File: src/rtl/multi_zone_alarm_pkg.sv
// Shared state and command encodings for the multi-zone alarm controller.
// Also holds the active-low one-hot indicator decode used by the top.
package multi_zone_alarm_pkg;

  typedef enum logic [2:0] {
    ST_DISARMED  = 3'd0,
    ST_ARMING    = 3'd1,
    ST_ARMED     = 3'd2,
    ST_ENTRY     = 3'd3,
    ST_ALARM     = 3'd4,
    ST_EMERGENCY = 3'd5
  } state_e;

  localparam logic [3:0] CMD_DISARM  = 4'hA;
  localparam logic [3:0] CMD_ARM     = 4'hB;
  localparam logic [3:0] CMD_PANIC   = 4'hC;
  localparam logic [3:0] CMD_SILENCE = 4'hD;

  // Codes 6/7 shift out of the 6-bit field, so every lamp stays dark.
  function automatic logic [5:0] state_onehot_n(input logic [2:0] code);
    return ~(6'b000001 << code);
  endfunction

endpackage

File: src/rtl/alarm_delay_timer.sv
// Loadable down-counter shared by the exit, entry and siren delays.
// A load wins over counting; the count holds once it reaches zero.
module alarm_delay_timer #(
  parameter int CNT_W = 30
) (
  input  logic             clk,
  input  logic             reset,
  input  logic             load,
  input  logic [CNT_W-1:0] load_val,
  input  logic             en,
  output logic             zero
);

  logic [CNT_W-1:0] count_r;

  // Count register: reload, decrement while enabled and nonzero, else hold.
  always_ff @(posedge clk) begin
    if (!reset) begin
      count_r <= '0;
    end else if (load) begin
      count_r <= load_val;
    end else if (en && (count_r != '0)) begin
      count_r <= count_r - CNT_W'(1);
    end else begin
      count_r <= count_r;
    end
  end

  assign zero = (count_r == '0);

endmodule

File: src/rtl/multi_zone_alarm_ctrl.sv
// Multi-zone intrusion alarm: zone qualification, WIFI command decode, delay
// sequencing and registered Moore decode of siren, lock, alert and indicators.
module multi_zone_alarm_ctrl
  import multi_zone_alarm_pkg::*;
#(
  parameter int NUM_ZONES = 4,
  parameter int CMD_W     = 4,
  parameter int EXIT_DLY  = 50_000_000,
  parameter int ENTRY_DLY = 100_000_000,
  parameter int SIREN_DLY = 500_000_000,
  parameter int CNT_W     = 30
) (
  input  logic                 clk,
  input  logic                 reset,
  input  logic [NUM_ZONES-1:0] zone_trip,
  input  logic [NUM_ZONES-1:0] zone_bypass,
  input  logic [NUM_ZONES-1:0] zone_instant,
  input  logic                 hub_trip,
  input  logic [CMD_W-1:0]     cmd,
  input  logic                 cmd_valid,
  output logic                 wifi_out,
  output logic                 siren,
  output logic                 lock,
  output logic [5:0]           state_n,
  output logic [2:0]           message,
  output logic [NUM_ZONES-1:0] trip_log
);

  localparam logic [CMD_W-1:0] DISARM_CODE  = CMD_W'(CMD_DISARM);
  localparam logic [CMD_W-1:0] ARM_CODE     = CMD_W'(CMD_ARM);
  localparam logic [CMD_W-1:0] PANIC_CODE   = CMD_W'(CMD_PANIC);
  localparam logic [CMD_W-1:0] SILENCE_CODE = CMD_W'(CMD_SILENCE);

  state_e               state_r;
  state_e               nxt_state_s;
  logic                 mute_r;
  logic                 mute_set_s;
  logic                 mute_clr_s;
  logic                 log_clr_s;
  logic                 tmr_load_s;
  logic [CNT_W-1:0]     tmr_val_s;
  logic                 tmr_en_s;
  logic                 tmr_zero_s;
  logic [NUM_ZONES-1:0] act_s;
  logic                 inst_trip_s;
  logic                 dly_trip_s;
  logic                 is_disarm_s;
  logic                 is_arm_s;
  logic                 is_panic_s;
  logic                 is_silence_s;
  logic                 log_en_s;

  assign act_s        = zone_trip & ~zone_bypass;
  assign inst_trip_s  = |(act_s & zone_instant);
  assign dly_trip_s   = |(act_s & ~zone_instant);
  assign is_disarm_s  = cmd_valid && (cmd == DISARM_CODE);
  assign is_arm_s     = cmd_valid && (cmd == ARM_CODE);
  assign is_panic_s   = cmd_valid && (cmd == PANIC_CODE);
  assign is_silence_s = cmd_valid && (cmd == SILENCE_CODE);
  assign tmr_en_s     = (state_r == ST_ARMING) || (state_r == ST_ENTRY) ||
                        (state_r == ST_ALARM);
  assign log_en_s     = (state_r == ST_ARMED) || (state_r == ST_ENTRY) ||
                        (state_r == ST_ALARM) || (state_r == ST_EMERGENCY);

  alarm_delay_timer #(.CNT_W(CNT_W)) u_timer (
    .clk      (clk),
    .reset    (reset),
    .load     (tmr_load_s),
    .load_val (tmr_val_s),
    .en       (tmr_en_s),
    .zero     (tmr_zero_s)
  );

  // Next-state and side-effect selection; global commands outrank state rules.
  always_comb begin
    nxt_state_s = state_r;
    tmr_load_s  = 1'b0;
    tmr_val_s   = '0;
    mute_set_s  = 1'b0;
    mute_clr_s  = 1'b0;
    log_clr_s   = 1'b0;
    if (is_panic_s) begin
      nxt_state_s = ST_EMERGENCY;
    end else if (is_disarm_s) begin
      nxt_state_s = ST_DISARMED;
    end else begin
      case (state_r)
        ST_DISARMED: begin
          if (is_arm_s) begin
            nxt_state_s = ST_ARMING;
            tmr_load_s  = 1'b1;
            tmr_val_s   = CNT_W'(EXIT_DLY - 1);
            log_clr_s   = 1'b1;
          end else begin
            nxt_state_s = ST_DISARMED;
          end
        end
        ST_ARMING: begin
          if (tmr_zero_s) begin
            nxt_state_s = ST_ARMED;
          end else begin
            nxt_state_s = ST_ARMING;
          end
        end
        ST_ARMED: begin
          if (hub_trip) begin
            nxt_state_s = ST_EMERGENCY;
          end else if (inst_trip_s) begin
            nxt_state_s = ST_ALARM;
            tmr_load_s  = 1'b1;
            tmr_val_s   = CNT_W'(SIREN_DLY - 1);
            mute_clr_s  = 1'b1;
          end else if (dly_trip_s) begin
            nxt_state_s = ST_ENTRY;
            tmr_load_s  = 1'b1;
            tmr_val_s   = CNT_W'(ENTRY_DLY - 1);
          end else begin
            nxt_state_s = ST_ARMED;
          end
        end
        ST_ENTRY: begin
          if (hub_trip) begin
            nxt_state_s = ST_EMERGENCY;
          end else if (inst_trip_s || tmr_zero_s) begin
            nxt_state_s = ST_ALARM;
            tmr_load_s  = 1'b1;
            tmr_val_s   = CNT_W'(SIREN_DLY - 1);
            mute_clr_s  = 1'b1;
          end else begin
            nxt_state_s = ST_ENTRY;
          end
        end
        ST_ALARM: begin
          if (is_arm_s) begin
            nxt_state_s = ST_ARMED;
          end else if (hub_trip) begin
            nxt_state_s = ST_EMERGENCY;
          end else if (is_silence_s || tmr_zero_s) begin
            nxt_state_s = ST_ALARM;
            mute_set_s  = 1'b1;
          end else begin
            nxt_state_s = ST_ALARM;
          end
        end
        ST_EMERGENCY: begin
          if (is_arm_s) begin
            nxt_state_s = ST_ARMED;
          end else begin
            nxt_state_s = ST_EMERGENCY;
          end
        end
        default: nxt_state_s = ST_DISARMED;
      endcase
    end
  end

  // State, mute flag, trip log and the outputs decoded from the current state.
  always_ff @(posedge clk) begin
    if (!reset) begin
      state_r  <= ST_DISARMED;
      mute_r   <= 1'b0;
      trip_log <= '0;
      wifi_out <= 1'b0;
      siren    <= 1'b0;
      lock     <= 1'b0;
      message  <= 3'd0;
      state_n  <= 6'b111110;
    end else begin
      state_r <= nxt_state_s;
      if (mute_clr_s) begin
        mute_r <= 1'b0;
      end else if (mute_set_s) begin
        mute_r <= 1'b1;
      end else begin
        mute_r <= mute_r;
      end
      if (log_clr_s) begin
        trip_log <= '0;
      end else if (log_en_s) begin
        trip_log <= trip_log | act_s;
      end else begin
        trip_log <= trip_log;
      end
      message <= state_r;
      state_n <= state_onehot_n(state_r);
      case (state_r)
        ST_ALARM: begin
          wifi_out <= 1'b1;
          siren    <= ~mute_r;
          lock     <= 1'b0;
        end
        ST_EMERGENCY: begin
          wifi_out <= 1'b1;
          siren    <= 1'b1;
          lock     <= 1'b1;
        end
        default: begin
          wifi_out <= 1'b0;
          siren    <= 1'b0;
          lock     <= 1'b0;
        end
      endcase
    end
  end

endmodule
File: config.mk
export PLATFORM = ihp-sg13g2
export DESIGN_NAME = multi_zone_alarm_ctrl
export DESIGN_NICKNAME = d
export VERILOG_FILES = /design/src/rtl/multi_zone_alarm_pkg.sv /design/src/rtl/alarm_delay_timer.sv /design/src/rtl/multi_zone_alarm_ctrl.sv
export SDC_FILE = /design/constraint.sdc
export NUM_CORES = 1
export LEC_CHECK = 0
export BUFFER_PORTS_ARGS = -buffer_cell sg13g2_buf_4
export CORE_ASPECT_RATIO = 1.1
export CORE_MARGIN = 20
export CORE_UTILIZATION = 55
export DETAILED_ROUTE_END_ITERATION = 16
export PLACE_DENSITY = 0.77
export SYNTH_ARGS = -nofsm -noshare
export SYNTH_HDL_FRONTEND = slang
export SYNTH_SLANG_ARGS = --single-unit
export TNS_END_PERCENT = 100
File: constraint.sdc
create_clock -name clk -period 1.8 [get_ports clk]
set_input_delay 0.09 -clock clk [delete_from_list [all_inputs] [get_ports clk]]
set_output_delay 0.09 -clock clk [all_outputs]
set_load 0.01 [all_outputs]
==> run_results.csv, run 1 <==
group,metric,value,unit
finish,drive_gt1_share,11.8,%
clocking,cts_root_buffer,"buf_4",
sta,max-slew-margin-rel,80.2,%
sta,hold_viol,0,
synth,synth_area_leaders,"dfrbpq_1 (47%), a21oi_1 (7.1%), nand2_1 (3.7%), nor3_1 (3.5%), o21ai_1 (3.5%)",
finish,num-nets-final,474,
clocking,clk_latency,0.23,ns
critical_path,crit_path_frequent_cell,"buf_1",
run_status,status,"complete, no violations",
pwr,power_density,749,nW/um2
placed_design,gp_congestion,0.494,
synth,synth.top_cell.area_share,46.8,%
die,tapCellCount,0,
synth,syn-cell-area,5230,um2
route,drc,0,
synth,yosys.cell_types.count,34,
clocking,clk_pin_slew,0.05,ns
synth,synth.avg_cell_area,15.5,um2
synth,syn_inst,338,
sta,finClkSkew,0.00952,ns
sta,drv_slew,0,
placed_design,port_buffers,35,
route,metal3_length,4.32,mm
die,die_height,142,um
route,wl_per_cell,23.3,um
pwr,ir_drop,10800,uV
clocking,cts_tree,"done",
route,routed_wl,10.7,mm
clocking,post_cts_resized,0,
sta,finalSetupViolCount,0,
die,io_pins,36,
grt,overflow,0,
die,start_util,57.4,%
finish,nFillCells,465,
clocking,clock_sinks,50,
route,wl_metal4,711,um
critical_path,critPathLaunchType,"register",
sta,rsz0062_at_grt,"no",
finish,post-route-cell-area,6410,um2
sta,drv_fanout,0,
route,dr_total_vias,2815,
flow_run,cap_violations,0,
finish,num_antenna_cells,0,
grt,antenna_found_initial,0,
placed_design,dpl_cell_area,6230,um2
sta,finalCriticalPeriod,1.61,ns
sta,fin_crit_sh,89.6,%
route,drt_iter0_drc,165,
finish,seq_area,2450,um2
clocking,clk_path_buf_depth,2,
critical_path,path_class,"reg2reg",
critical_path,cp_max_fo,8,
worst_hold_path,min_path_type,"in2reg",
die,num_rows,26,
grt,gr-usage-all-layers,7.92,%
die,die_w,133,um
route,drt-pass1-iter-count,4,
synth,ys_seq_area_share,46.8,%
synth,yosysWarnings,1,
finish,multi_input_area,2570,um2
finish,final_cell_mix,"dfrbpq_1 (50), tiehi (50), buf_4 (44)",
critical_path,cp_slowest_cell,"nor3_1",
synth,yosysTopAreaCell,"dfrbpq_1",
clocking,cts_inserted_buffers,9,
critical_path,crit_arrival,1.73,ns
grt,grt_max_degree,9,
critical_path,end_kind,"register",
die,core,9100,um2
die,dieArea,18900,um2
grt,grt_pass1_wl,16.7,mm
clocking,htree_levels,3,
synth,synth_seq_cells,50,
sta,max_slew.worst_pin.slew,0.497,ns
critical_path,critPathMaxStageDelay,0.34,ns
critical_path,crit_chain,"buf_1, nand2_1, nor3_1, nor4_1, buf_1, buf_1, nand3b_1, a21oi_1",
finish,syn_to_final_growth,22.7,%
placed_design,hpwl,8.53,mm
route,ant_nets,0,
sta,setup_tns,0,ns
grt,grt_pass1_vias,2761,
critical_path,cp_data_required_time,1.91,ns
route,vias_per_cell,6.15,
pwr,p_leak,198,nW
route,wirelength_metal2,5.58,mm
sta,max_freq,620,MHz
## routing by layer
| layer | share of wire (%) | track usage (%) |
|---|---|---|
| Metal5 | 0.70 | 0 |
| Metal4 | 6.7 | 0.307 |
| Metal3 | 40 | 11.0 |
| Metal2 | 52 | 22.0 |
## cell usage after synthesis, drive strengths merged
cell type  count
tiehi          1
and3           1
nand2         27
nand4          9
nand2b         8
nor2          23
nor4          13
dfrbpq        50
nand3b        10
xnor2          9
a221oi         6
and4           5
or3            2
a22oi          4
buf           11
xor2           4
a21oi         43
o21ai         20
nor3          22
or4            3
a21o           3
nand3         16
or2            6
and2           8
inv           18
nor2b         15
mux2           1
## stage by stage
stage | setup WS, ns | utilization (%) | hold WS, ns | cells | power, mW
6_report | 0.188 | 70.4 | 0.0751 | 458 | 4.81
5_1_grt | 0.0750 | 70.4 | 0.0642 | 458 | 5.09
4_1_cts | 0.191 | 70.3 | 0.00249 | 457 | 4.80
2_1_floorplan | 0.407 | - | 0.183 | 387 | 3.60
3_3_place_gp | 0.224 | 68.5 | 0.261 | 442 | 4.31
3_5_place_dp | 0.199 | 68.5 | 0.258 | 442 | 4.35
## report_power, final
| part | switching (mW) | internal (mW) | total, mW |
|---|---|---|---|
| registers | 0.157 | 1.91 | 2.07 |
| logic | 1.37 | 0.926 | 2.29 |
| clock network | 0.246 | 0.194 | 0.441 |
## final timing paths
check,slack [ns],end,startpoint,depth (start not counted)
worst max-delay path,0.19,u_timer.count_r[10],state_r[1],8
worst min-delay path,0.08,state_r[0],cmd[2],3
worst min register to register,0.28,siren,mute_r,1
worst max register to register,0.19,u_timer.count_r[10],state_r[1],8
## cell families (layout without fill, tap and decap cells)
| group | count (synthesis) | after routing | synth area share [%] |
|---|---|---|---|
| flip-flops | 50 | 50 | 46.8 |
| XOR/XNOR | 13 | 13 | 3.61 |
| AND/OR/NAND/NOR | 168 | 168 | 30.9 |
| buffers and inverters | 29 | 100 | 3.78 |
| other | 1 | 50 | 0.139 |
| AO/OA/AOI/OAI | 76 | 76 | 14.4 |
| multiplexers | 1 | 1 | 0.347 |
## final cells by class
class                   count  area share, %
repair buffers             67           11.9
tie cells                  50           5.66
clock inverters             6          0.509
clock buffers               9           2.04
multi-input cells         258           40.1
inverters                  18           1.53
flip-flops and latches     50           38.2
## flip-flops by register name, summed over array words and instances (netlist names)
name             flops
wifi_out             1
siren                1
message              3
u_timer.count_r     30
lock                 1
state_r              3
mute_r               1
trip_log             4
state_n              6
## repair_timing
action	CTS	global route
setup buffers	0	0
hold endpoints to repair	0	1
hold buffers	0	1
## critical path: cells and delay by family, from the launching register on
family          cells  cell delay [ns]
compound gates      1             0.06
buf+inv             3             0.51
simple gates        4             0.67
flops               1             0.25
No activity file was read; power rests on OpenSTA's default activity.
==> run 2: changes to the inputs <==
--- a/config.mk
+++ b/config.mk
@@ -8,9 +8,9 @@
 export BUFFER_PORTS_ARGS = -buffer_cell sg13g2_buf_4
 export CORE_ASPECT_RATIO = 1.1
 export CORE_MARGIN = 20
-export CORE_UTILIZATION = 55
+export CORE_UTILIZATION = 53
 export DETAILED_ROUTE_END_ITERATION = 16
-export PLACE_DENSITY = 0.77
+export PLACE_DENSITY = 0.78
 export SYNTH_ARGS = -nofsm -noshare
 export SYNTH_HDL_FRONTEND = slang
 export SYNTH_SLANG_ARGS = --single-unit
==> constraint.sdc (replaced) <==
create_clock -name clk -period 1.4 [get_ports clk]
set_input_delay 0.07 -clock clk [delete_from_list [all_inputs] [get_ports clk]]
set_output_delay 0.07 -clock clk [all_outputs]
set_load 0.01 [all_outputs]
==> run_results.csv, run 2 (same netlist as run 1, synthesis figures left out) <==
group,metric,value,unit
pwr,intPower,4.51,mW
grt,grt_max_degree,9,
pwr,combPwrFrac,55.5,%
route,wl_metal4,933,um
sta,drv_fanout,0,
critical_path,end_kind,"register",
sta,drv_slew,0,
grt,grt_pass1_wl,18.4,mm
route,drc,0,
critical_path,rrSetupSlack,-0.08,ns
pwr,power_density,996,nW/um2
sta,setup_slack,-0.0816,ns
pwr,power_frac_clock,7.9,%
critical_path,cp_data_required_time,1.52,ns
pwr,p_sw,2.68,mW
grt,overflow,0,
finish,syn_to_final_growth,38.1,%
critical_path,critPathMaxStageDelay,0.19,ns
route,vias_per_cell,5.92,
sta,setup_tns,-0.714,ns
sta,fin_crit_sh,106,%
die,tapCellCount,0,
finish,final_cell_mix,"buf_1 (85), tiehi (50), buf_4 (45)",
placed_design,dp_slack,-0.110,ns
sta,finalCriticalPeriod,1.48,ns
sta,max-slew-margin-rel,85.8,%
route,drt_iter0_drc,247,
sta,finalSetupViolCount,20,
pwr,sw_frac_of_total,37.3,%
flow_run,cap_violations,0,
finish,layout_commonest_cell,"buf_1",
clocking,hold_buffers,0,
clocking,clk_path_buf_depth,2,
route,drt-pass1-iter-count,4,
pwr,ir_drop,10200,uV
route,metal3_length,4.73,mm
die,core,9250,um2
grt,gr-usage-all-layers,8.40,%
critical_path,cp_max_fo,4,
run_status,violations,"negative setup slack",
worst_hold_path,min_path_type,"in2reg",
route,routed_wl,12.2,mm
finish,num-nets-final,551,
finish,largest_register_ffs,30,
sta,finClkSkew,0.00787,ns
critical_path,critPathLaunchType,"register",
critical_path,crit_chain,"nor4_2, nand3_1, buf_2, nor3_2, buf_2, o21ai_1, nor3_1, nor3_2",
die,die_w,135,um
grt,grt_pass1_vias,2924,
sta,rsz0062_at_grt,"yes",
placed_design,gp_congestion,0.453,
finish,top_regs,"u_timer.count_r (30), state_n (6), trip_log (4)",
critical_path,cp_slowest_cell,"dfrbpq_2",
pwr,p_leak,173,nW
placed_design,port_buffers,35,
die,num_rows,26,
finish,regMostFlops,"u_timer.count_r",
sta,max_slew.worst_pin.slew,0.357,ns
run_status,status,"finished, violations left",
clocking,clock_sinks,50,
sta,hold_viol,0,
route,ant_nets,0,
die,io_pins,36,
route,wirelength_metal2,6.50,mm
pwr,pwr-share-seq,36.6,%
die,die_height,144,um
clocking,clk_pin_slew,0.05,ns
die,start_util,56.6,%
finish,num_antenna_cells,0,
die,dieArea,19400,um2
finish,drive_gt1_share,20.2,%
clocking,cts_inserted_buffers,9,
clocking,cts_root_buffer,"buf_4",
clocking,cts_tree,"done",
critical_path,crit_arrival,1.60,ns
route,wl_per_cell,22.7,um
sta,max_freq,675,MHz
critical_path,path_class,"reg2reg",
placed_design,hpwl,9.36,mm
clocking,clk_latency,0.24,ns
route,dr_total_vias,3165,
route,top_layer,"Metal4",
clocking,htree_levels,3,
grt,antenna_found_initial,0,
[run 2: cell types whose count changed in the layout (fill, tap and decap cells not counted), sizes merged]
cell | previous run | this run
dlygate4sd3 | 1 | 0
buf | 75 | 153
[run 2: final timing paths]
check                       from                   to  cells past startpoint
max          u_timer.count_r[10]  u_timer.count_r[15]                      8
min                        reset                siren                      3
max reg2reg  u_timer.count_r[10]  u_timer.count_r[15]                      8
min reg2reg               mute_r                siren                      1
[run 2: layout make-up]
cell class	instances	area [um2]
Fill cell	393	2020
Clock buffer	9	131
Clock inverter	6	32.7
Tie cell	50	363
Inverter	18	98.0
Sequential cell	50	2460
Multi-Input combinational cell	258	2720
Timing Repair Buffer	144	1420
[run 2: through the flow]
stage	hold slack [ns]	area, um2	utilization, %	total power, mW	cells
4_1_cts	0.00846	7040	76.1	6.71	531
3_5_place_dp	0.258	6720	72.7	5.98	506
2_1_floorplan	0.163	5580	-	4.62	387
6_report	0.0212	7220	78.1	7.20	535
3_3_place_gp	0.257	6720	72.7	5.85	506
5_1_grt	0.0108	7220	78.1	7.54	535
[run 2: what timing repair did]
action	CTS	global route
endpoints found under the setup margin	30	34
pin swaps	8	13
endpoints found under the hold margin	0	0
setup buffers	10	6
gates resized for setup	13	31
[run 2: per-layer routing]
metal / track usage, % / vias to the layer above
Metal1: - / 1600
Metal2: 22.7 / 1404
Metal3: 11.8 / 161
Metal4: 0.282 / 0
Metal5: 0 / -
[run 2: power groups by stage]
stage	combinational (mW)	sequential, mW	clock (mW)
finish	4.00	2.63	0.567
global route	4.26	2.65	0.633
CTS	3.51	2.62	0.582
detailed placement	3.34	2.64	0
global placement	3.22	2.62	0
floorplan	1.98	2.64	0
[run 2: critical path, delay by kind of cell, from the launching register on]
family                 cells  cell delay, ns
and+or+nand+nor            5            0.76
buffers and inverters      2            0.26
DFF                        1            0.19
AOI/OAI and AO/OA          1            0.15
